File: src/rtl/stage4ma.sv
// Memory-access stage: forwards ALU ops in one cycle, runs a req/ack
// data-memory handshake for loads/stores with a timeout abort.
//
// Ports:
//   clk, rst (async, active-low)
//   enable_in, pc_in, instr_in, tgt_gp_in, tgt_sr_in, result_in,
//     flags_in, store_data_in, branch_taken_in : from execute
//   stall_out                                  : hold upstream
//   mem_req, mem_we, mem_addr, mem_wdata       : to data memory
//   mem_ack, mem_rdata                         : from data memory
//   enable_out, pc_out, instr_out, tgt_gp_out, tgt_sr_out,
//     result_out, flags_out, branch_taken_out  : to write-back
//   mem_err_out                                : sticky timeout flag
module stage4ma #(
  parameter int unsigned MEM_TIMEOUT = 255,
  parameter int unsigned CNT_W       = 8
) (
  input  logic        clk,
  input  logic        rst,
  input  logic        enable_in,
  input  logic [23:0] pc_in,
  input  logic [23:0] instr_in,
  input  logic [3:0]  tgt_gp_in,
  input  logic [3:0]  tgt_sr_in,
  input  logic [23:0] result_in,
  input  logic [3:0]  flags_in,
  input  logic [23:0] store_data_in,
  input  logic        branch_taken_in,
  output logic        stall_out,
  output logic        mem_req,
  output logic        mem_we,
  output logic [23:0] mem_addr,
  output logic [23:0] mem_wdata,
  input  logic        mem_ack,
  input  logic [23:0] mem_rdata,
  output logic        enable_out,
  output logic [23:0] pc_out,
  output logic [23:0] instr_out,
  output logic [3:0]  tgt_gp_out,
  output logic [3:0]  tgt_sr_out,
  output logic [23:0] result_out,
  output logic [3:0]  flags_out,
  output logic        branch_taken_out,
  output logic        mem_err_out
);

  localparam logic [7:0] OPC_R_LD  = 8'h20;
  localparam logic [7:0] OPC_R_ST  = 8'h21;
  localparam logic [7:0] OPC_I_LDi = 8'h60;
  localparam logic [7:0] OPC_I_STi = 8'h61;

  localparam int FLAG_Z = 0;
  localparam int FLAG_C = 1;
  localparam int FLAG_N = 2;
  localparam int FLAG_V = 3;

  localparam logic [CNT_W-1:0] CNT_LAST = CNT_W'(MEM_TIMEOUT - 1);

  typedef enum logic {IDLE, ACCESS} state_t;

  state_t      state_q, state_d;
  logic [CNT_W-1:0] cnt_q, cnt_d;

  logic        req_q, req_d;
  logic        we_q, we_d;
  logic [23:0] addr_q, addr_d;
  logic [23:0] wdata_q, wdata_d;

  // sideband held while the access is outstanding
  logic [23:0] cpc_q, cpc_d;
  logic [23:0] cins_q, cins_d;
  logic [3:0]  cgp_q, cgp_d;
  logic [3:0]  csr_q, csr_d;
  logic [3:0]  cfl_q, cfl_d;
  logic        cbr_q, cbr_d;

  logic        en_q, en_d;
  logic [23:0] pc_q, pc_d;
  logic [23:0] ins_q, ins_d;
  logic [3:0]  gp_q, gp_d;
  logic [3:0]  sr_q, sr_d;
  logic [23:0] res_q, res_d;
  logic [3:0]  fl_q, fl_d;
  logic        br_q, br_d;
  logic        err_q, err_d;

  logic [7:0]  opc;
  logic        is_rd;
  logic        is_wr;
  logic [3:0]  rd_flags;

  assign opc   = instr_in[23:16];
  assign is_rd = (opc == OPC_R_LD) || (opc == OPC_I_LDi);
  assign is_wr = (opc == OPC_R_ST) || (opc == OPC_I_STi);

  always_comb begin
    rd_flags         = '0;
    rd_flags[FLAG_Z] = (mem_rdata == 24'd0);
    rd_flags[FLAG_N] = mem_rdata[23];
    rd_flags[FLAG_C] = 1'b0;
    rd_flags[FLAG_V] = 1'b0;
  end

  always_comb begin
    state_d = state_q;
    cnt_d   = cnt_q;
    req_d   = req_q;
    we_d    = we_q;
    addr_d  = addr_q;
    wdata_d = wdata_q;
    cpc_d   = cpc_q;
    cins_d  = cins_q;
    cgp_d   = cgp_q;
    csr_d   = csr_q;
    cfl_d   = cfl_q;
    cbr_d   = cbr_q;
    en_d    = 1'b0;
    pc_d    = pc_q;
    ins_d   = ins_q;
    gp_d    = gp_q;
    sr_d    = sr_q;
    res_d   = res_q;
    fl_d    = fl_q;
    br_d    = br_q;
    err_d   = err_q;
    unique case (state_q)
      IDLE: begin
        if (enable_in) begin
          if (is_rd || is_wr) begin
            cpc_d   = pc_in;
            cins_d  = instr_in;
            cgp_d   = tgt_gp_in;
            csr_d   = tgt_sr_in;
            cfl_d   = flags_in;
            cbr_d   = branch_taken_in;
            addr_d  = result_in;
            we_d    = is_wr;
            wdata_d = is_wr ? store_data_in : 24'd0;
            req_d   = 1'b1;
            cnt_d   = '0;
            state_d = ACCESS;
          end else begin
            en_d  = 1'b1;
            pc_d  = pc_in;
            ins_d = instr_in;
            gp_d  = tgt_gp_in;
            sr_d  = tgt_sr_in;
            res_d = result_in;
            fl_d  = flags_in;
            br_d  = branch_taken_in;
          end
        end
      end
      ACCESS: begin
        if (mem_ack || (cnt_q == CNT_LAST)) begin
          req_d   = 1'b0;
          state_d = IDLE;
          en_d    = 1'b1;
          pc_d    = cpc_q;
          ins_d   = cins_q;
          gp_d    = cgp_q;
          sr_d    = csr_q;
          br_d    = cbr_q;
          if (!mem_ack) begin
            err_d = 1'b1;
            res_d = 24'd0;
            fl_d  = cfl_q;
          end else if (we_q) begin
            res_d = addr_q;
            fl_d  = cfl_q;
          end else begin
            res_d = mem_rdata;
            fl_d  = rd_flags;
          end
        end else begin
          cnt_d = cnt_q + 1'b1;
        end
      end
      default: state_d = IDLE;
    endcase
  end

  always_ff @(posedge clk or negedge rst) begin
    if (!rst) begin
      state_q <= IDLE;
      cnt_q   <= '0;
      req_q   <= 1'b0;
      we_q    <= 1'b0;
      addr_q  <= '0;
      wdata_q <= '0;
      cpc_q   <= '0;
      cins_q  <= '0;
      cgp_q   <= '0;
      csr_q   <= '0;
      cfl_q   <= '0;
      cbr_q   <= 1'b0;
      en_q    <= 1'b0;
      pc_q    <= '0;
      ins_q   <= '0;
      gp_q    <= '0;
      sr_q    <= '0;
      res_q   <= '0;
      fl_q    <= '0;
      br_q    <= 1'b0;
      err_q   <= 1'b0;
    end else begin
      state_q <= state_d;
      cnt_q   <= cnt_d;
      req_q   <= req_d;
      we_q    <= we_d;
      addr_q  <= addr_d;
      wdata_q <= wdata_d;
      cpc_q   <= cpc_d;
      cins_q  <= cins_d;
      cgp_q   <= cgp_d;
      csr_q   <= csr_d;
      cfl_q   <= cfl_d;
      cbr_q   <= cbr_d;
      en_q    <= en_d;
      pc_q    <= pc_d;
      ins_q   <= ins_d;
      gp_q    <= gp_d;
      sr_q    <= sr_d;
      res_q   <= res_d;
      fl_q    <= fl_d;
      br_q    <= br_d;
      err_q   <= err_d;
    end
  end

  assign stall_out        = (state_q == ACCESS);
  assign mem_req          = req_q;
  assign mem_we           = we_q;
  assign mem_addr         = addr_q;
  assign mem_wdata        = wdata_q;
  assign enable_out       = en_q;
  assign pc_out           = pc_q;
  assign instr_out        = ins_q;
  assign tgt_gp_out       = gp_q;
  assign tgt_sr_out       = sr_q;
  assign result_out       = res_q;
  assign flags_out        = fl_q;
  assign branch_taken_out = br_q;
  assign mem_err_out      = err_q;

endmodule

File: config.mk
export PLATFORM = asap7
export DESIGN_NAME = stage4ma
export DESIGN_NICKNAME = d
export VERILOG_FILES = /design/src/rtl/stage4ma.sv
export SDC_FILE = /design/constraint.sdc
export NUM_CORES = 1
export LEC_CHECK = 0
export BUFFER_PORTS_ARGS = -buffer_cell BUFx2_ASAP7_75t_R
export CORE_ASPECT_RATIO = 0.7
export CORE_UTILIZATION = 50
export CORNER = TC
export CTS_CLUSTER_SIZE = 28
export DETAILED_ROUTE_END_ITERATION = 6
export PLACE_DENSITY = 0.86
export SLEW_MARGIN = 10
export SYNTH_ARGS = -nofsm -noshare
export SYNTH_HDL_FRONTEND = slang
export SYNTH_SLANG_ARGS = --single-unit
File: constraint.sdc
# times in ps, capacitances in fF
create_clock -name clk -period 290 [get_ports clk]
set_input_delay 29 -clock clk [delete_from_list [all_inputs] [get_ports clk]]
set_output_delay 29 -clock clk [all_outputs]
set_load 1 [all_outputs]
File: asap7_excerpts/config.mk
# Some lines of asap7/config.mk
# The design's config.mk overrides what is set with ?=.
export DONT_USE_CELLS          = *x1p*_ASAP7* *xp*_ASAP7*
export DONT_USE_CELLS          += SDF* ICG*
export IO_PLACER_H             ?= M4
export IO_PLACER_V             ?= M5
export MIN_ROUTING_LAYER       ?= M2
export MIN_CLK_ROUTING_LAYER   ?= M4
export MAX_ROUTING_LAYER       ?= M7
File: asap7_excerpts/tech.lef
# Some lines of asap7/lef/asap7_tech_1x_201209.lef
LAYER M1
  TYPE ROUTING ;
  DIRECTION VERTICAL ;
  PITCH 0.036 ;
  WIDTH 0.018 ;
END M1
LAYER M2
  TYPE ROUTING ;
  DIRECTION HORIZONTAL ;
  WIDTH 0.018 ;
  PITCH 0.045 0.036 ;
END M2
LAYER M3
  TYPE ROUTING ;
  DIRECTION VERTICAL ;
  PITCH 0.036 ;
  WIDTH 0.018 ;
END M3
LAYER M4
  TYPE ROUTING ;
  DIRECTION HORIZONTAL ;
  PITCH 0.048 ;
  WIDTH 0.024 ;
END M4
LAYER M5
  TYPE ROUTING ;
  DIRECTION VERTICAL ;
  PITCH 0.048 ;
  WIDTH 0.024 ;
END M5
LAYER M6
  TYPE ROUTING ;
  DIRECTION HORIZONTAL ;
  PITCH 0.064 ;
  WIDTH 0.032 ;
END M6
LAYER M7
  TYPE ROUTING ;
  DIRECTION VERTICAL ;
  PITCH 0.064 ;
  WIDTH 0.032 ;
  TYPE ROUTING ;
  DIRECTION VERTICAL ;
END M7
# Some lines of asap7/lef/asap7sc7p5t_28_R_1x_220121a.lef
SITE asap7sc7p5t
  CLASS CORE ;
  SIZE 0.054 BY 0.270 ;
END asap7sc7p5t
File: asap7_excerpts/setRC.tcl
# Some lines of asap7/setRC.tcl
# Resistance in kohm and capacitance in fF, per um of wire. Final timing uses extracted values instead.
set_layer_rc -layer M2 -resistance 4.62311E-02 -capacitance 1.84542E-01
set_layer_rc -layer M3 -resistance 3.63251E-02 -capacitance 1.53955E-01
set_layer_rc -layer M4 -resistance 2.03083E-02 -capacitance 1.89434E-01
set_layer_rc -layer M5 -resistance 1.93005E-02 -capacitance 1.71593E-01
set_layer_rc -layer M6 -resistance 1.18619E-02 -capacitance 1.76146E-01
set_layer_rc -layer M7 -resistance 1.25311E-02 -capacitance 1.47030E-01
set_wire_rc -signal -resistance 3.23151E-02 -capacitance 1.73323E-01
set_wire_rc -clock -resistance 5.13971E-02 -capacitance 1.44549E-01
File: asap7_excerpts/cells.lib
/* Parts of the Liberty data used for synthesis and timing (excerpt, values as in the source). It
   holds, for a selection of cell families, the type with the most instances after synthesis (run
   1). It also covers part of the worst setup path after synthesis (run 1). Delay tables are given
   for some arcs of that path, cut to the rows and columns near its slews and loads. Further tables
   are examples, with their first few index points only. Units and nominal conditions, the same in
   each file, are given once. Other cells, attributes and tables are omitted. */
/* asap7/lib/NLDM/asap7sc7p5t_AO_RVT_TT_nldm_211120.lib.gz */
library (asap7sc7p5t_AO_RVT_TT_nldm_211120) {
  delay_model : table_lookup;
  capacitive_load_unit (1,ff);
  leakage_power_unit : "1pW";
  time_unit : "1ps";
  voltage_unit : "1V";
  nom_temperature : 25;
  nom_voltage : 0.7;
  operating_conditions (PVT_0P7V_25C) {
    process : 1;
    temperature : 25;
    voltage : 0.7;
  }
  lu_table_template (delay_template_7x7_x1) {
    variable_1 : input_net_transition;
    variable_2 : total_output_net_capacitance;
  }
  cell (AO21x1_ASAP7_75t_R) {
    area : 0.08748;
    leakage_power () {
      value : 121.333;
    }
    pin (Y) {
      direction : output;
      function : "(A1 * A2) + (B)";
    }
    pin (A1) {
      direction : input;
      capacitance : 0.556025;
      rise_capacitance : 0.556025;
      fall_capacitance : 0.547479;
    }
    pin (A2) {
      direction : input;
      capacitance : 0.57002;
      rise_capacitance : 0.57002;
      fall_capacitance : 0.56961;
    }
    pin (B) {
      direction : input;
      capacitance : 0.570737;
      rise_capacitance : 0.56451;
      fall_capacitance : 0.570737;
    }
  }
  cell (AOI21x1_ASAP7_75t_R) {
    area : 0.11664;
    pin (Y) {
      direction : output;
      function : "(!A1 * !B) + (!A2 * !B)";
      timing () {
        related_pin : "A2";
        timing_sense : negative_unate;
        timing_type : combinational;
        cell_rise (delay_template_7x7_x1) {
          index_1 ("5, 10, 20");
          index_2 ("0.36, 0.72, 1.44");
          values ( \
            "8.81627, 10.2534, 13.0825", \
            "10.205, 11.6247, 14.4887", \
            "12.4691, 14.1163, 17.1697" \
          );
        }
      }
    }
    pin (A1) {
      direction : input;
      capacitance : 1.11252;
      rise_capacitance : 1.09883;
      fall_capacitance : 1.11252;
    }
    pin (A2) {
      direction : input;
      capacitance : 0.963289;
      rise_capacitance : 0.963289;
      fall_capacitance : 0.962465;
    }
    pin (B) {
      direction : input;
      capacitance : 1.13437;
      rise_capacitance : 1.13437;
      fall_capacitance : 1.1324;
    }
  }
}
/* asap7/lib/NLDM/asap7sc7p5t_INVBUF_RVT_TT_nldm_220122.lib.gz */
library (asap7sc7p5t_INVBUF_RVT_TT_nldm_211120) {
  lu_table_template (delay_template_7x7_x1) {
    variable_1 : input_net_transition;
    variable_2 : total_output_net_capacitance;
  }
  cell (BUFx3_ASAP7_75t_R) {
    area : 0.08748;
    pin (Y) {
      direction : output;
      function : "A";
      timing () {
        related_pin : "A";
        timing_sense : positive_unate;
        timing_type : combinational;
        cell_fall (delay_template_7x7_x1) {
          index_1 ("10, 20, 40");
          index_2 ("2.88, 5.76, 11.52");
          values ( \
            "20.5664, 24.3236, 30.9962", \
            "24.2364, 27.9728, 34.4761", \
            "30.5576, 34.4179, 41.1153" \
          );
        }
      }
    }
    pin (A) {
      direction : input;
      capacitance : 0.62959;
      rise_capacitance : 0.62959;
      fall_capacitance : 0.629566;
    }
  }
  cell (BUFx6f_ASAP7_75t_R) {
    area : 0.1458;
    pin (Y) {
      direction : output;
      function : "A";
      timing () {
        related_pin : "A";
        timing_sense : positive_unate;
        timing_type : combinational;
        cell_fall (delay_template_7x7_x1) {
          index_1 ("5, 10, 20");
          index_2 ("5.76, 11.52, 23.04");
          values ( \
            "18.1043, 21.8641, 28.5753", \
            "19.9362, 23.7036, 30.4251", \
            "23.4789, 27.2467, 33.9522" \
          );
        }
      }
    }
    pin (A) {
      direction : input;
      capacitance : 1.20287;
      rise_capacitance : 1.20169;
      fall_capacitance : 1.20287;
    }
  }
  cell (INVx1_ASAP7_75t_R) {
    area : 0.04374;
    leakage_power () {
      value : 51.1588;
    }
    pin (Y) {
      direction : output;
      function : "!A";
    }
    pin (A) {
      direction : input;
      capacitance : 0.619928;
      rise_capacitance : 0.619928;
      fall_capacitance : 0.619647;
    }
  }
}
/* asap7/lib/NLDM/asap7sc7p5t_SEQ_RVT_TT_nldm_220123.lib */
library (asap7sc7p5t_SEQ_RVT_TT_nldm_220123) {
  lu_table_template (delay_template_7x7) {
    variable_1 : input_net_transition;
    variable_2 : total_output_net_capacitance;
  }
  power_lut_template (passive_power_template_7x1) {
    variable_1 : input_transition_time;
  }
  cell (DFFASRHQNx1_ASAP7_75t_R) {
    area : 0.37908;
    leakage_power () {
      value : 288.555;
    }
    pin (QN) {
      direction : output;
      function : "IQN";
      timing () {
        related_pin : "CLK";
        timing_sense : non_unate;
        timing_type : rising_edge;
        cell_fall (delay_template_7x7) {
          index_1 ("5, 10");
          index_2 ("2.88, 5.76, 11.52");
          values ( \
            "67.2161, 80.6453, 102.26", \
            "68.9454, 82.3745, 103.994" \
          );
        }
      }
    }
    pin (CLK) {
      direction : input;
      capacitance : 0.462899;
      rise_capacitance : 0.462899;
      fall_capacitance : 0.461096;
      internal_power () {
        when : "(!D * !RESETN * !SETN * !QN)";
        rise_power (passive_power_template_7x1) {
          index_1 ("5, 10");
          values ( \
            "0.267014, 0.264108" \
          );
        }
      }
    }
    pin (D) {
      direction : input;
      capacitance : 0.561679;
      rise_capacitance : 0.561679;
      fall_capacitance : 0.558755;
    }
    pin (RESETN) {
      direction : input;
      capacitance : 0.73979;
      rise_capacitance : 0.73979;
      fall_capacitance : 0.737324;
    }
    pin (SETN) {
      direction : input;
      capacitance : 1.07945;
      rise_capacitance : 1.07724;
      fall_capacitance : 1.07945;
    }
    ff (IQN,IQNN) {
      clear : "!SETN";
      clocked_on : "CLK";
      next_state : "!D";
      preset : "!RESETN";
    }
  }
}
/* asap7/lib/NLDM/asap7sc7p5t_SIMPLE_RVT_TT_nldm_211120.lib.gz */
library (asap7sc7p5t_SIMPLE_RVT_TT_nldm_211120) {
  lu_table_template (delay_template_7x7_x1) {
    variable_1 : input_net_transition;
    variable_2 : total_output_net_capacitance;
  }
  cell (AND3x2_ASAP7_75t_R) {
    area : 0.10206;
    pin (Y) {
      direction : output;
      function : "(A * B * C)";
      timing () {
        related_pin : "A";
        timing_sense : positive_unate;
        timing_type : combinational;
        cell_fall (delay_template_7x7_x1) {
          index_1 ("5, 10, 20");
          index_2 ("2.88, 5.76, 11.52");
          values ( \
            "19.2358, 24.3309, 33.9021", \
            "21.0915, 26.1966, 35.777", \
            "24.5853, 29.6559, 39.1871" \
          );
        }
      }
    }
    pin (A) {
      direction : input;
      capacitance : 0.590458;
      rise_capacitance : 0.589166;
      fall_capacitance : 0.590458;
    }
    pin (B) {
      direction : input;
      capacitance : 0.550805;
      rise_capacitance : 0.550805;
      fall_capacitance : 0.539369;
    }
    pin (C) {
      direction : input;
      capacitance : 0.584114;
      rise_capacitance : 0.584114;
      fall_capacitance : 0.571866;
    }
  }
  cell (NOR2x1_ASAP7_75t_R) {
    area : 0.08748;
    leakage_power () {
      value : 82.0628;
    }
    pin (Y) {
      direction : output;
      function : "(!A * !B)";
    }
    pin (A) {
      direction : input;
      capacitance : 1.00136;
      rise_capacitance : 0.963743;
      fall_capacitance : 1.00136;
    }
    pin (B) {
      direction : input;
      capacitance : 1.01718;
      rise_capacitance : 1.01718;
      fall_capacitance : 1.01471;
    }
  }
  cell (OR4x1_ASAP7_75t_R) {
    area : 0.10206;
    pin (Y) {
      direction : output;
      function : "(A) + (B) + (C) + (D)";
      timing () {
        related_pin : "B";
        timing_sense : positive_unate;
        timing_type : combinational;
        cell_fall (delay_template_7x7_x1) {
          index_1 ("40, 80");
          index_2 ("0.72, 1.44");
          values ( \
            "42.1769, 46.2311", \
            "49.3899, 53.6617" \
          );
        }
      }
    }
    pin (A) {
      direction : input;
      capacitance : 0.596175;
      rise_capacitance : 0.596175;
      fall_capacitance : 0.592498;
    }
    pin (B) {
      direction : input;
      capacitance : 0.551855;
      rise_capacitance : 0.541074;
      fall_capacitance : 0.551855;
    }
    pin (C) {
      direction : input;
      capacitance : 0.547777;
      rise_capacitance : 0.537029;
      fall_capacitance : 0.547777;
    }
    pin (D) {
      direction : input;
      capacitance : 0.567232;
      rise_capacitance : 0.554792;
      fall_capacitance : 0.567232;
    }
  }
}
== The excerpt's cells in the synthesized netlist (run 1) ==
{| class="wikitable"
|+ Cells by type
! cell !! number !! total area (µm²)
|-
| DFFASRHQNx1 || 207 || 78.470
|-
| INVx1 || 149 || 6.517
|-
| AO21x1 || 132 || 11.547
|-
| NOR2x1 || 65 || 5.686
|-
| AOI21x1 || 58 || 6.765
|-
| BUFx3 || 8 || 0.700
|-
| BUFx6f || 6 || 0.875
|-
| OR4x1 || 6 || 0.612
|-
| AND3x2 || 1 || 0.102
|-
| types not in the excerpt (21) || 347 || 34.103
|-
| all cells || 979 || 145.377
|}

== Slew, load and delay along the worst setup path after synthesis (run 1) ==
OpenSTA, ideal clock, no wires.

* Path type: register -> register
* Clock arrival at the launching flip-flop: 0.0 ps

{| class="wikitable"
|+ Arcs
! cell !! timing arc !! edges !! input slew (ps) !! load capacitance (fF) !! cell delay (ps) !! arrival at the output (ps)
|-
| DFFASRHQNx1 || CLK to QN || rise to fall || 0.0 || 3.72 || 69.4 || 69.4
|-
| OR4x1 || B to Y || fall to fall || 43.5 || 1.07 || 44.8 || 114.2
|-
| OR5x1 || E to Y || fall to fall || 16.9 || 0.59 || 47.0 || 161.2
|-
| AND3x2 || A to Y || fall to fall || 15.4 || 2.89 || 23.0 || 184.2
|-
| BUFx3 || A to Y || fall to fall || 13.7 || 5.54 || 25.4 || 209.6
|-
| BUFx6f || A to Y || fall to fall || 17.0 || 9.32 || 24.8 || 234.3
|-
| BUFx6f || A to Y || fall to fall || 15.3 || 9.62 || 24.4 || 258.7
|-
| AOI21x1 || A2 to Y || fall to rise || 15.7 || 0.56 || 12.4 || 271.0
|}

* Arrival: 271.0 ps
* Required time: 266.5 ps
* Path slack: -4.6 ps

==> results of run 1 <==
## critical path, cell delays in order (launching register included)
cell                     delay [ps]
DFFASRHQNx1_ASAP7_75t_R          62
OR4x1_ASAP7_75t_R                45
OR5x1_ASAP7_75t_R                50
AND3x4_ASAP7_75t_R               32
INVx6_ASAP7_75t_R                14
BUFx12f_ASAP7_75t_R              21
BUFx12f_ASAP7_75t_R              20
OA21x2_ASAP7_75t_R               21
## logic make-up (layout without fill, tap and decap cells)
| group | count (synthesis) | after routing | synth area share |
|---|---|---|---|
| buffers and inverters | 220 | 848 | 0.0843 |
| other | 1 | 207 | 0.000301 |
| flip-flops | 207 | 207 | 0.540 |
| XOR/XNOR | 3 | 3 | 0.00331 |
| AND/OR/NAND/NOR | 235 | 235 | 0.144 |
| AO/OA/AOI/OAI | 313 | 313 | 0.228 |
## final cells by class
| cell class | count | area share |
|---|---|---|
| inverters | 151 | 0.0322 |
| flip-flops and latches | 207 | 0.374 |
| tie cells | 207 | 0.0431 |
| repair buffers | 656 | 0.243 |
| clock inverters | 1 | 0.000347 |
| well taps | 104 | 0.0144 |
| multi-input cells | 551 | 0.262 |
| clock buffers | 40 | 0.0313 |
## routing by layer
| metal | vias to the layer above | GRT usage | share of wire |
|---|---|---|---|
| M7 | - | 0 | 0 |
| M6 | 0 | 0 | 0 |
| M5 | 2 | 0.0324 | 0.047 |
| M4 | 213 | 0.0445 | 0.15 |
| M3 | 1312 | 0.271 | 0.48 |
| M2 | 6906 | 0.300 | 0.32 |
| M1 | 4659 | - | - |
## power groups by stage
| stage | sequential (mW) | clock [mW] | combinational (mW) |
|---|---|---|---|
| after floorplan | 0.939 | 0 | 0.333 |
| after global placement | 0.943 | 0 | 0.506 |
| after detailed placement | 0.944 | 0 | 0.515 |
| after CTS | 0.930 | 0.731 | 0.608 |
| after global routing | 0.937 | 0.762 | 0.660 |
| final | 0.932 | 0.731 | 0.632 |
## state kept, by name, summed over array words and instances (netlist names), 4 cells and up
signal      cells
pc_out         24
mem_addr       24
tgt_gp_out      4
tgt_sr_out      4
cnt_q           8
instr_out      24
cins_q         24
cgp_q           4
result_out     24
cfl_q           4
csr_q           4
cpc_q          24
flags_out       4
mem_wdata      24
## layout by cell type, fill, tap and decap left out, types with 3 or more instances in the layout
master and instances:
OA21x2_ASAP7_75t_R 28, BUFx10_ASAP7_75t_R 6, BUFx12f_ASAP7_75t_R 4, AND2x2_ASAP7_75t_R 54
BUFx4_ASAP7_75t_R 3, AND3x1_ASAP7_75t_R 29, XNOR2x2_ASAP7_75t_R 3, BUFx3_ASAP7_75t_R 35
OR4x1_ASAP7_75t_R 6, AND4x1_ASAP7_75t_R 5, NAND2x1_ASAP7_75t_R 62, DFFASRHQNx1_ASAP7_75t_R 207
OR2x2_ASAP7_75t_R 4, OAI21x1_ASAP7_75t_R 6, AOI21x1_ASAP7_75t_R 58, BUFx8_ASAP7_75t_R 31
OR5x1_ASAP7_75t_R 4, AO21x1_ASAP7_75t_R 132, NOR2x1_ASAP7_75t_R 65, INVx1_ASAP7_75t_R 149
TIEHIx1_ASAP7_75t_R 207, BUFx6f_ASAP7_75t_R 19, BUFx2_ASAP7_75t_R 594, AO221x1_ASAP7_75t_R 26
OA211x2_ASAP7_75t_R 59
## stage by stage
stage / util / TNS (ps)
final: 0.736 / -46.4
after global routing: 0.736 / -128
after CTS: 0.728 / -52.6
after detailed placement: 0.624 / -401
after global placement: 0.624 / -76.3
after floorplan: - / -28.2
## what timing repair did
action                                  CTS  global route
gates cloned                              1             0
hold buffers                            304            14
endpoints found under the setup margin   71           113
resized for setup                        18            13
setup buffers                             4             8
pin swaps                                 0             2
hold endpoints to repair                246            13
## worst max-delay path by stage
stage | endpoint | slack, ps
2_1_floorplan | pc_out[10]$_DFFE_PN0P_ | -1
3_3_place_gp | pc_out[3]$_DFFE_PN0P_ | -3
3_5_place_dp | pc_out[10]$_DFFE_PN0P_ | -11
4_1_cts | instr_out[4]$_DFFE_PN0P_ | -3
5_1_grt | flags_out[2]$_DFFE_PN0P_ | -9
6_report | result_out[20]$_DFFE_PN0P_ | -5
==> results, run 1 <==
- The fmax is 3390 MHz.
- In this run, the number of DRC markers left after iteration 0 of detailed routing was 340.
- The number of synthesized register bits is 207.
- The final layout contains 1,935 nets.
- In this run, placement finished with an instance count of 1,546.
- In the finished design, the share of the clock period the worst path needs comes to 1.02.
- Yosys attributes the largest share of cell area to DFFASRHQNx1_ASAP7_75t_R 54%, AO21x1_ASAP7_75t_R 7.9%, OA211x2_ASAP7_75t_R 4.7%.
- Setup slack on the worst reg-to-reg path comes out at -5 ps.
- The area growth from synthesis to layout is 44.4%.
- The fraction of post-synthesis cell area in the top cell type by area is 0.540.
- The congestion estimate from routability-driven global placement came to 0.566.
- The count of antenna-violating nets left after detailed routing is 0.
- The power per unit of standard cell area is 10,900 nW/µm².
- The M2 wire length is 1.28 mm.
- The netlist uses 30 different library cells.
- The clock drives 207 sinks.
- By instance count, the leading cell after synthesis is DFFASRHQNx1_ASAP7_75t_R.
- Before antenna repair, the detailed router went through 4 iterations.
- The kind of start point of the critical path is a register.
- The final-layout fill cell count is 1,134.
- CTS built an H-tree with a depth of 1.
- Of the synthesized area, sequential elements account for 0.540.
- The clock transition at the registers of the reported paths is 17 ps.
- The pin slew with the least headroom to its limit is 248 ps.
- Summing all multi-input logic gate instances after layout gives 54.9 µm².
- Entering global routing, the biggest net connects 57 pins.
- The number of global-route vias before repair is 12,324.
- The prevailing post-synth register cell is DFFASRHQNx1_ASAP7_75t_R.
- Of the total power, the share spent switching nets is 0.289.
- After floorplanning, the core was sized to cover 285 µm².
- In this run the count of I/O pins placed on the die edge is 275.
- The clock tree root driver cell is BUFx4_ASAP7_75t_R.
- The count of max-cap constraint violations is 0.
- The horizontal extent of the die is 22.4 µm.
- The number of max-slew violations in the final report is 0.
- After technology mapping, the gate count stands at 979.
- Counting I/O delays and the setup requirement, the final critical path takes 295 ps.
- The most critical setup path has its startpoint at cnt_q[3]$_DFFE_PN0P_.
- DFFASRHQNx1_ASAP7_75t_R takes more of the synthesized area than any other cell.
- The port buffer count is 274.
- The average wire per standard cell is 2.12 µm.
- The critical path data required time is 365 ps.
- At the worst endpoint, the arrival time is 370 ps.
- Internal power comes to 1.63 mW.
- The floorplan step set the die height to 16.3 µm.
- Of the cells placed in the final design, the portion with a size suffix greater than 1 is 0.470.
- The number of antenna repair diodes is 0.
- The share of total power dissipated in sequential elements is 0.406.
- The maximum ir drop on the vdd rail is 5370 µV.
- Of the total power, the clock network draws 0.319.
- No sink is reached through more buffers than the 3 on the longest clock path.
- The worst hold path begins at result_in[3].
- The net switching power is 0.664 mW.
- Across the routed clock network, the largest skew measured is 6.48 ps.
- The floorplan step defined a die boundary enclosing 364 µm².
- The pre-CTS setup slack is -10.6 ps.
- Of all flip-flops after synthesis, the portion carrying an async set or reset was 1.00.
- Setup violations remaining at the end of the flow were counted as 14.
- After global routing the overflow that remains totals 0.
- The number of vias after detailed routing is 13,092.
- The worst slack on hold paths is 5.66 ps.
- Setup repair after global routing could not meet its margin everywhere.
- Of the total power, combinational logic draws 0.275.
- The final layout contains routed wiring with a total length of 4.06 mm.
- With fillers left out, the area of the finished cells amounts to 210 µm².
- The checks that failed: setup timing.
- The flow ran to the end, but the final reports show violations.
- After detailed routing, the number of remaining DRC violations is 0.
- The design draws 2.29 mW.
- The startpoint of the lowest-slack register-to-register path is cnt_q[3]$_DFFE_PN0P_.
- The number of buffers created by CTS is 24.
- The detailed-routed wire length on M4 is 621 µm.
- The combined area of all synthesized cells is 145 µm².
- The number of hold-slack violations in the final timing report is 0.
- The worst-case setup margin in the final layout is -4.61 ps.
- The worst register-to-register path has a depth of 7.
- Sorting the synthesized cells by how often they occur yields 207 x DFFASRHQNx1_ASAP7_75t_R, 149 x INVx1_ASAP7_75t_R, 132 x AO21x1_ASAP7_75t_R.
- After synthesis, the mean cell area works out to 0.148 µm².
- Measured against its own limit, the worst slew margin works out to 0.224.
- After detailed routing, the number of vias per cell comes to 6.83.
- The latest clock arrival within the worst-skew pair is 97 ps.
- TritonCTS built the clock tree.
- The first global-routing pass estimated 6.31 mm of wire.
- The count of non-filler cells in the finished layout is 1,917.
- The number of placement rows is 52.
- STA classifies the critical path endpoint as a register.
- In this run the critical register-to-register path is captured at result_out[20]$_DFFE_PN0P_.
- The leakage dissipation is 155 nW.
- The hold path endpoint is mem_addr[3]$_DFFE_PN0P_.
- The worst hold path belongs to the class input pin to register.
- By startpoint and endpoint, the worst setup path is classified as register to register.
- The initial utilization of the core area, before any placement, comes to 0.510.
- Summed over all nets, wire length on M3 after detailed routing comes to 1.97 mm.
- The worst-path maximum fanout is 14.
- For this run, the number of Yosys warnings is 1.
- The number of cells on the worst hold path is 5.
- The placed cell area is 178 µm².
- Registers take 78.5 µm².
- The estimated wirelength of the detail-placed design is 2.52 mm.
- In the global route stage, overall resource usage came out at 0.132.
(Power assumes the default switching activity.)
==> run 2: changes to the inputs <==
==> constraint.sdc (replaced) <==
# times in ps, capacitances in fF
create_clock -name clk -period 290 [get_ports clk]
set_input_delay 14.5 -clock clk [delete_from_list [all_inputs] [get_ports clk]]
set_output_delay 14.5 -clock clk [all_outputs]
set_load 1 [all_outputs]
==> run 2 against run 1 <==
Compared with the run above: the flow still finishes with violations (setup timing); final area grew 4.8%; power down 0.88%; sequential share of layout area fell by 1.7 points; critical path type unchanged; critical endpoint is now tgt_gp_out[2]$_DFFE_PN0P_.
==> results, run 2 (synthesized netlist as in run 1, its figures left out) <==
- The average wire per standard cell is 2.23 µm.
- The count of final setup violators is 43.
- Once detailed placement completed, the half-perimeter wirelength came to 2.45 mm.
- The library cell used most frequently in the layout, excluding fill and tap cells, is BUFx2_ASAP7_75t_R.
- The worst path in the final design needs a cycle of 300 ps, including I/O delays and setup.
- TritonCTS built the clock tree.
- The worst setup path is captured at a register.
- The worst hold path belongs to the class input pin to register.
- The height of the chip is 16.3 µm.
- The critical path in this run is classified as register to register.
- The final reports fail on setup timing.
- The number of global-route vias before repair was 12,395.
- The cell count of the worst reg-to-reg path is 7.
- The power share of the sequential group is 0.411.
- 275 I/O pins were placed.
- The internal power summed over all cells is 1.59 mW.
- The number of max-slew violations in the final report is 0.
- Setup repair after global routing could not meet its margin everywhere.
- The latest clock arrival within the worst-skew pair is 97 ps.
- 0 antenna diodes ended up in the layout.
- STA classifies the critical path startpoint as a register.
- The count of max-cap constraint violations is 0.
- Of the total power, the share spent switching nets is 0.299.
- No sink is reached through more buffers than the 3 on the longest clock path.
- Power spread over the standard cell area amounts to 10,300 nW/µm².
- For this run, the share of the core covered by cells in the final layout is 0.772.
- The flow ran to the end, but the final reports show violations.
- Of the total power, the clock network draws 0.300.
- The number of hold-slack violations in the final timing report is 0.
- The number of sinks driven by the clock tree is 207.
- The average vias per placed instance is 6.91.
- The maximum ir drop on the vdd rail is 4170 µV.
- The fmax is 3330 MHz.
- In this run, CTS created clock tree buffers numbering 24.
- Summed over all layers, the global routing overflow is 0.
- For the worst setup path, the data required time is 363 ps.
- The first global-routing pass estimated 6.31 mm of wire.
- The fraction of the cycle the final worst path needs is 1.03.
- The placer's final routability congestion estimate is 0.563.
- The clock tree root driver cell is BUFx4_ASAP7_75t_R.
- Across every metal layer, demand over resource in global routing totals 0.133.
- The effective utilization at floorplan is 0.510.
- The worst-case headroom to the max-slew limit is 0.378.
- The number of vias after detailed routing is 14,150.
- The clock transition at the registers of the reported paths is 17 ps.
- The die covers 364 µm².
- The final routed wirelength across all metal layers is 4.57 mm.
- The number of cells on the worst hold path is 6.
- At the pin with the least slew margin, the transition time is 199 ps.
- Entering global routing, the biggest net connects 64 pins.
- The horizontal extent of the die is 22.4 µm.
- For this block, the initial DRC count from the detailed router was 408.
- Port buffering added 274 buffers.
- In the layout the commonest cells are 732 x BUFx2_ASAP7_75t_R, 207 x DFFASRHQNx1_ASAP7_75t_R, 207 x TIEHIx1_ASAP7_75t_R, 148 x INVx1_ASAP7_75t_R, 132 x AO21x1_ASAP7_75t_R.
- The cell count after placement is 1,541.
- The H-tree depth reported by CTS is 1.
- The area growth from synthesis to layout is 51.3%.
- In this run the power spent charging and discharging nets is 0.680 mW.
- The detail route stage leaves a number of antenna-violating nets equal to 0.
- Of the total power, combinational logic draws 0.290.
- The first detailed-routing pass took 4 iterations.
- The finished layout holds 2,048 standard cells, fillers aside.
- The clock arrives with 7.02 ps of skew.
- The worst-path maximum fanout is 38.
- In this run the static leakage power is 167 nW.
- The worst-case setup margin in the final layout is -9.95 ps.
- The DRC violations left is 0.
- Row generation in the floorplan step produced 52 rows.
- The area of the core region is 285 µm².
- At the end of the flow, the number of nets in the layout was 2,066.
- STA puts the critical path data arrival time at 373 ps.
- The share of cells above drive strength 1 is 0.506.
[run 2: cell count changes in the layout (fill, tap and decap cells not counted), moves of 2 or more]
cell,before,now
BUFx2_ASAP7_75t_R,594,732
BUFx8_ASAP7_75t_R,31,27
BUFx16f_ASAP7_75t_R,0,2
BUFx24_ASAP7_75t_R,0,2
BUFx3_ASAP7_75t_R,35,33
BUFx4f_ASAP7_75t_R,2,0
INVx2_ASAP7_75t_R,0,2
INVx6_ASAP7_75t_R,2,0
[run 2: what timing repair did]
item | in CTS | in global routing
pin swaps | 4 | 4
hold buffers | 320 | 129
gates resized for setup | 21 | 15
setup buffers | 6 | 7
setup endpoints to repair | 150 | 116
cloned | 1 | 3
endpoints found under the hold margin | 399 | 99
[run 2: area by class of cell]
| class | count | area [µm²] |
|---|---|---|
| Multi-Input combinational cell | 551 | 54.9 |
| Sequential cell | 207 | 78.5 |
| Fill cell | 1060 | 65.1 |
| Inverter | 151 | 6.69 |
| Timing Repair Buffer | 787 | 61.9 |
| Tie cell | 207 | 9.05 |
| Tap cell | 104 | 3.03 |
| Clock buffer | 41 | 5.99 |
[run 2: through the flow]
| step | worst slack [ps] | power [mW] | TNS, ps | instance area (µm²) | hold WS [ps] |
|---|---|---|---|---|---|
| 2_1_floorplan | -1.41 | 1.27 | -28.2 | 154 | -6.66 |
| 3_3_place_gp | -7.42 | 1.45 | -257 | 178 | 30.1 |
| 3_5_place_dp | -13.9 | 1.46 | -758 | 178 | 30.3 |
| 4_1_cts | -0.0382 | 2.20 | -0.0382 | 209 | -41.7 |
| 5_1_grt | -17.7 | 2.33 | -519 | 220 | -0.0608 |
| 6_report | -9.95 | 2.27 | -107 | 220 | 5.89 |
[run 2: path summary, 6_finish.rpt]
kind,end,slack [ps],start
max,tgt_gp_out[2]$_DFFE_PN0P_,-10,stall_out$_DFF_PN0_
min,cpc_q[11]$_DFFE_PN0P_,6,pc_in[11]
max reg2reg,tgt_gp_out[2]$_DFFE_PN0P_,-10,stall_out$_DFF_PN0_
min reg2reg,cins_q[16]$_DFFE_PN0P_,56,cins_q[16]$_DFFE_PN0P_
max in group asynchronous,cpc_q[0]$_DFFE_PN0P_,155,rst
min in group asynchronous,cins_q[1]$_DFFE_PN0P_,13,rst
[run 2: worst max-delay path, stage by stage, from the launching register on]
cell                     delay, ps
DFFASRHQNx1_ASAP7_75t_R         72
NAND2x1_ASAP7_75t_R             25
AO31x2_ASAP7_75t_R              30
AND3x4_ASAP7_75t_R              38
INVx5_ASAP7_75t_R               15
BUFx12f_ASAP7_75t_R             25
OA211x2_ASAP7_75t_R             47
AOI21x1_ASAP7_75t_R             17
[run 2: routing by layer]
metal / wire length (µm) / track usage
M6: 3 / 0
M3: 2280 / 0.275
M4: 722 / 0.0440
M5: 223 / 0.0335
M7: 2 / 0
M2: 1330 / 0.298
[run 2: power groups by stage]
stage          logic, mW  clock network (mW)  registers [mW]
6_report           0.659               0.682           0.934
2_1_floorplan      0.333                   0           0.939
3_5_place_dp       0.514                   0           0.944
3_3_place_gp       0.505                   0           0.943
4_1_cts            0.596               0.679           0.930
5_1_grt            0.686               0.707           0.938
==> run 3: changes to the inputs <==
PLACE_DENSITY = 0.81   (was 0.86)
==> run 3 against run 2 <==
Compared with the run above: the run still ends with setup timing unresolved; sequential cell count did not move; setup slack improved by 5.7 ps; sequential share of layout area rose by 0.29 points; wire length fell by 5.5%; worst hold slack got worse by 1.2 ps; critical path depth did not move; sequential power barely moved; power fell by 1.3%; via count fell by 2.9%; non-clock buffer count fell by 11; core utilization fell by 0.62 points; first-iteration DRC count fell by 0.74%; critical endpoint is now pc_out[22]$_DFFE_PN0P_.
==> results, run 3 (synthesized netlist as in run 1, its figures left out) <==
- Across the routed clock network, the largest skew measured is 7.33 ps.
- In this run the power spent charging and discharging nets is 0.664 mW.
- In the post-route analysis, the smallest setup slack over all paths is -4.24 ps.
- The die covers 364 µm².
- TritonCTS built the clock tree.
- The total overflow left after global routing is 0.
- The layout has 1,165 filler cells.
- In the final routing, the length of wire on M2 measures 1.33 mm.
- The type of the setup path with the least slack is register to register.
- In this run the most critical hold path is launched from store_data_in[18].
- The commonest non-fill, non-tap cell in the layout is BUFx2_ASAP7_75t_R.
- During I/O placement, the number of pins put on the boundary was 275.
- The endpoint identified for the worst register-to-register timing path is pc_out[22]$_DFFE_PN0P_.
- The average wire per standard cell is 2.12 µm.
- Total power for the finished layout comes to 2.24 mW.
- The clock transition at the registers of the reported paths is 16 ps.
- Of the total power, registers draw 0.415.
- The count of max-cap constraint violations is 0.
- The wire length on M3 is 2.11 mm.
- The effective utilization at floorplan is 0.510.
- The share of total power in the clock network is 0.299.
- The internal power summed over all cells is 1.58 mW.
- The first-pass iteration count of the detailed router is 4.
- The analysis attributes to cell leakage a power of 163 nW.
- The critical path starts at cnt_q[6]$_DFFE_PN0P_.
- The hold path endpoint is mem_wdata[18]$_DFFE_PN0P_.
- After routing the design area is 218 µm².
- The pin slew with the least headroom to its limit is 203 ps.
- The maximum ir drop on the vdd rail is 4210 µV.
- The H-tree depth reported by CTS is 1.
- Clock latency on the worst-skew pair, taken at its later pin, is 95 ps.
- In the layout the commonest cells are 729 x BUFx2_ASAP7_75t_R, 207 x DFFASRHQNx1_ASAP7_75t_R, 207 x TIEHIx1_ASAP7_75t_R, 149 x INVx1_ASAP7_75t_R, 132 x AO21x1_ASAP7_75t_R.
- The final period demand of the worst path is 294 ps.
- The estimated wirelength of the detail-placed design is 2.47 mm.
- The count of final setup violators is 19.
- The number of cells on the worst hold path is 6.
- Compared with the post-synthesis result, the final layout area differs by 50.1%.
- The average vias per placed instance is 6.74.
- The share of cells above drive strength 1 is 0.504.
- The critical path data required time is 363 ps.
- In this run the power density over the cells is 10,300 nW/µm².
- After floorplanning, the core was divided into 52 placement rows.
- The number of buffers created by CTS is 24.
- The count of non-filler cells in the finished layout is 2,039.
- In the finished design, the share of the clock period the worst path needs comes to 1.01.
- The die is 22.4 µm wide.
- The die is 16.3 µm tall.
- The placed cell area is 178 µm².
- The area of the core region is 285 µm².
- In this run, placement finished with an instance count of 1,543.
- The pre-CTS setup slack is -8.67 ps.
- The fmax is 3400 MHz.
- The total global routing track utilization is 0.128.
- The number of sinks driven by the clock tree is 207.
- Entering global routing, the biggest net connects 71 pins.
- The kind of cell with the highest combined delay along the critical path is simple AND/OR/NAND/NOR gates.
- STA puts the critical path data arrival time at 367 ps.
- The switching fraction of total power is 0.296.
- The highest cell delay on the worst timing path is 63 ps.
- The critical path goes through OR4x1 -> OR5x1 -> AND3x4 -> INVx6 -> BUFx12f -> OA211x2 -> AO21x1.
- The port buffer count is 274.
- Among all stages on the critical path, the largest delay is contributed by DFFASRHQNx1_ASAP7_75t_R.
- The count of buffer and inverter cells on the critical path is 2.
- The tree is rooted in a BUFx4_ASAP7_75t_R.
- For this run, design rule violations remaining after detail routing come to 0.
- The path class of the tightest hold or removal check is input pin to register.
- The detailed-routed wire length on M4 is 677 µm.
- The detail route stage leaves a number of antenna-violating nets equal to 0.
- Headroom to the max-slew limit came out at 0.367.
- The final routed wirelength across all metal layers is 4.32 mm.
- The worst slack on hold paths is 4.67 ps.
- The flow ran to the end, but the final reports show violations.
- The worst-path maximum fanout is 8.
- The worst register-to-register path has a setup slack of -4 ps.
- The longest clock path from root to sink contains 3 buffers.
- Summed over all failing endpoints, the final setup total negative slack is -36.0 ps.
- The wire length of the first global-routing pass is 6.13 mm.
- The checks that failed: setup timing.
- The worst setup path is captured at a register.
- The proportion of power drawn by combinational gates is 0.285.
- The kind of start point of the critical path is a register.
- Setup repair after global routing could not meet its margin everywhere.
- The number of max-slew violations in the final report is 0.
- The number of vias after detailed routing is 13,740.
- The congestion estimate from routability-driven global placement came to 0.559.
- The number of nets in the layout is 2,055.
- The number of hold-slack violations in the final timing report was 0.
- The post-route core utilization is 0.765.
- The number of global-route vias before repair was 12,061.
- 0 antenna diodes ended up in the layout.
- Counting cells, the worst reg-to-reg path comes to 7.
- In this run the critical register-to-register path is launched from cnt_q[6]$_DFFE_PN0P_.
- The detailed router's first-iteration violation count is 405.
-- run 3: cell types whose count changed in the layout (fill, tap and decap cells not counted), sizes merged --
cell,change
BUF,-9
-- run 3: layer usage --
metal | up-vias | track usage | share of wire
M5 | 2 | 0.0331 | 0.046
M7 | - | 0 | 0
M2 | 7212 | 0.302 | 0.31
M6 | 0 | 0 | 0
M1 | 4901 | - | -
M3 | 1400 | 0.254 | 0.49
M4 | 225 | 0.0401 | 0.16
-- run 3: how the worst max path moves through the flow --
stage,to,slack [ps],cells after the start
after floorplan,pc_out[10]$_DFFE_PN0P_,-1,7
after global placement,flags_out[2]$_DFFE_PN0P_,-4,7
after detailed placement,flags_out[2]$_DFFE_PN0P_,-9,7
after CTS,result_out[11]$_DFFE_PN0P_,-0.8,6
after global routing,flags_out[2]$_DFFE_PN0P_,-12,7
final,pc_out[22]$_DFFE_PN0P_,-4,7
-- run 3: layout make-up --
cell class | count | area, µm² | area share
flip-flops and latches | 207 | 78.5 | 0.360
repair buffers | 776 | 60.0 | 0.275
multi-input cells | 551 | 54.9 | 0.252
tie cells | 207 | 9.05 | 0.0415
inverters | 151 | 6.74 | 0.0309
clock buffers | 43 | 6.01 | 0.0275
well taps | 104 | 3.03 | 0.0139
-- run 3: what timing repair did --
action	4_1_cts	5_1_grt
pin swaps	0	4
hold buffers	319	123
resized for setup	6	15
setup buffers	3	3
endpoints found under the hold margin	373	109
gates cloned	2	4
endpoints found under the setup margin	64	118
-- run 3: power by group through the flow --
stage | Combinational, mW | Clock (mW) | Sequential, mW
finish | 0.641 | 0.671 | 0.932
global placement | 0.502 | 0 | 0.943
floorplan | 0.333 | 0 | 0.939
global route | 0.668 | 0.700 | 0.938
detailed placement | 0.508 | 0 | 0.945
CTS | 0.587 | 0.669 | 0.930
-- run 3: worst register-to-register path: cells and delay by family, from the launching register on --
family / cells / stage delay (ps)
buf+inv: 2 / 41
flops: 1 / 63
compound gates: 2 / 44
simple gates: 3 / 124
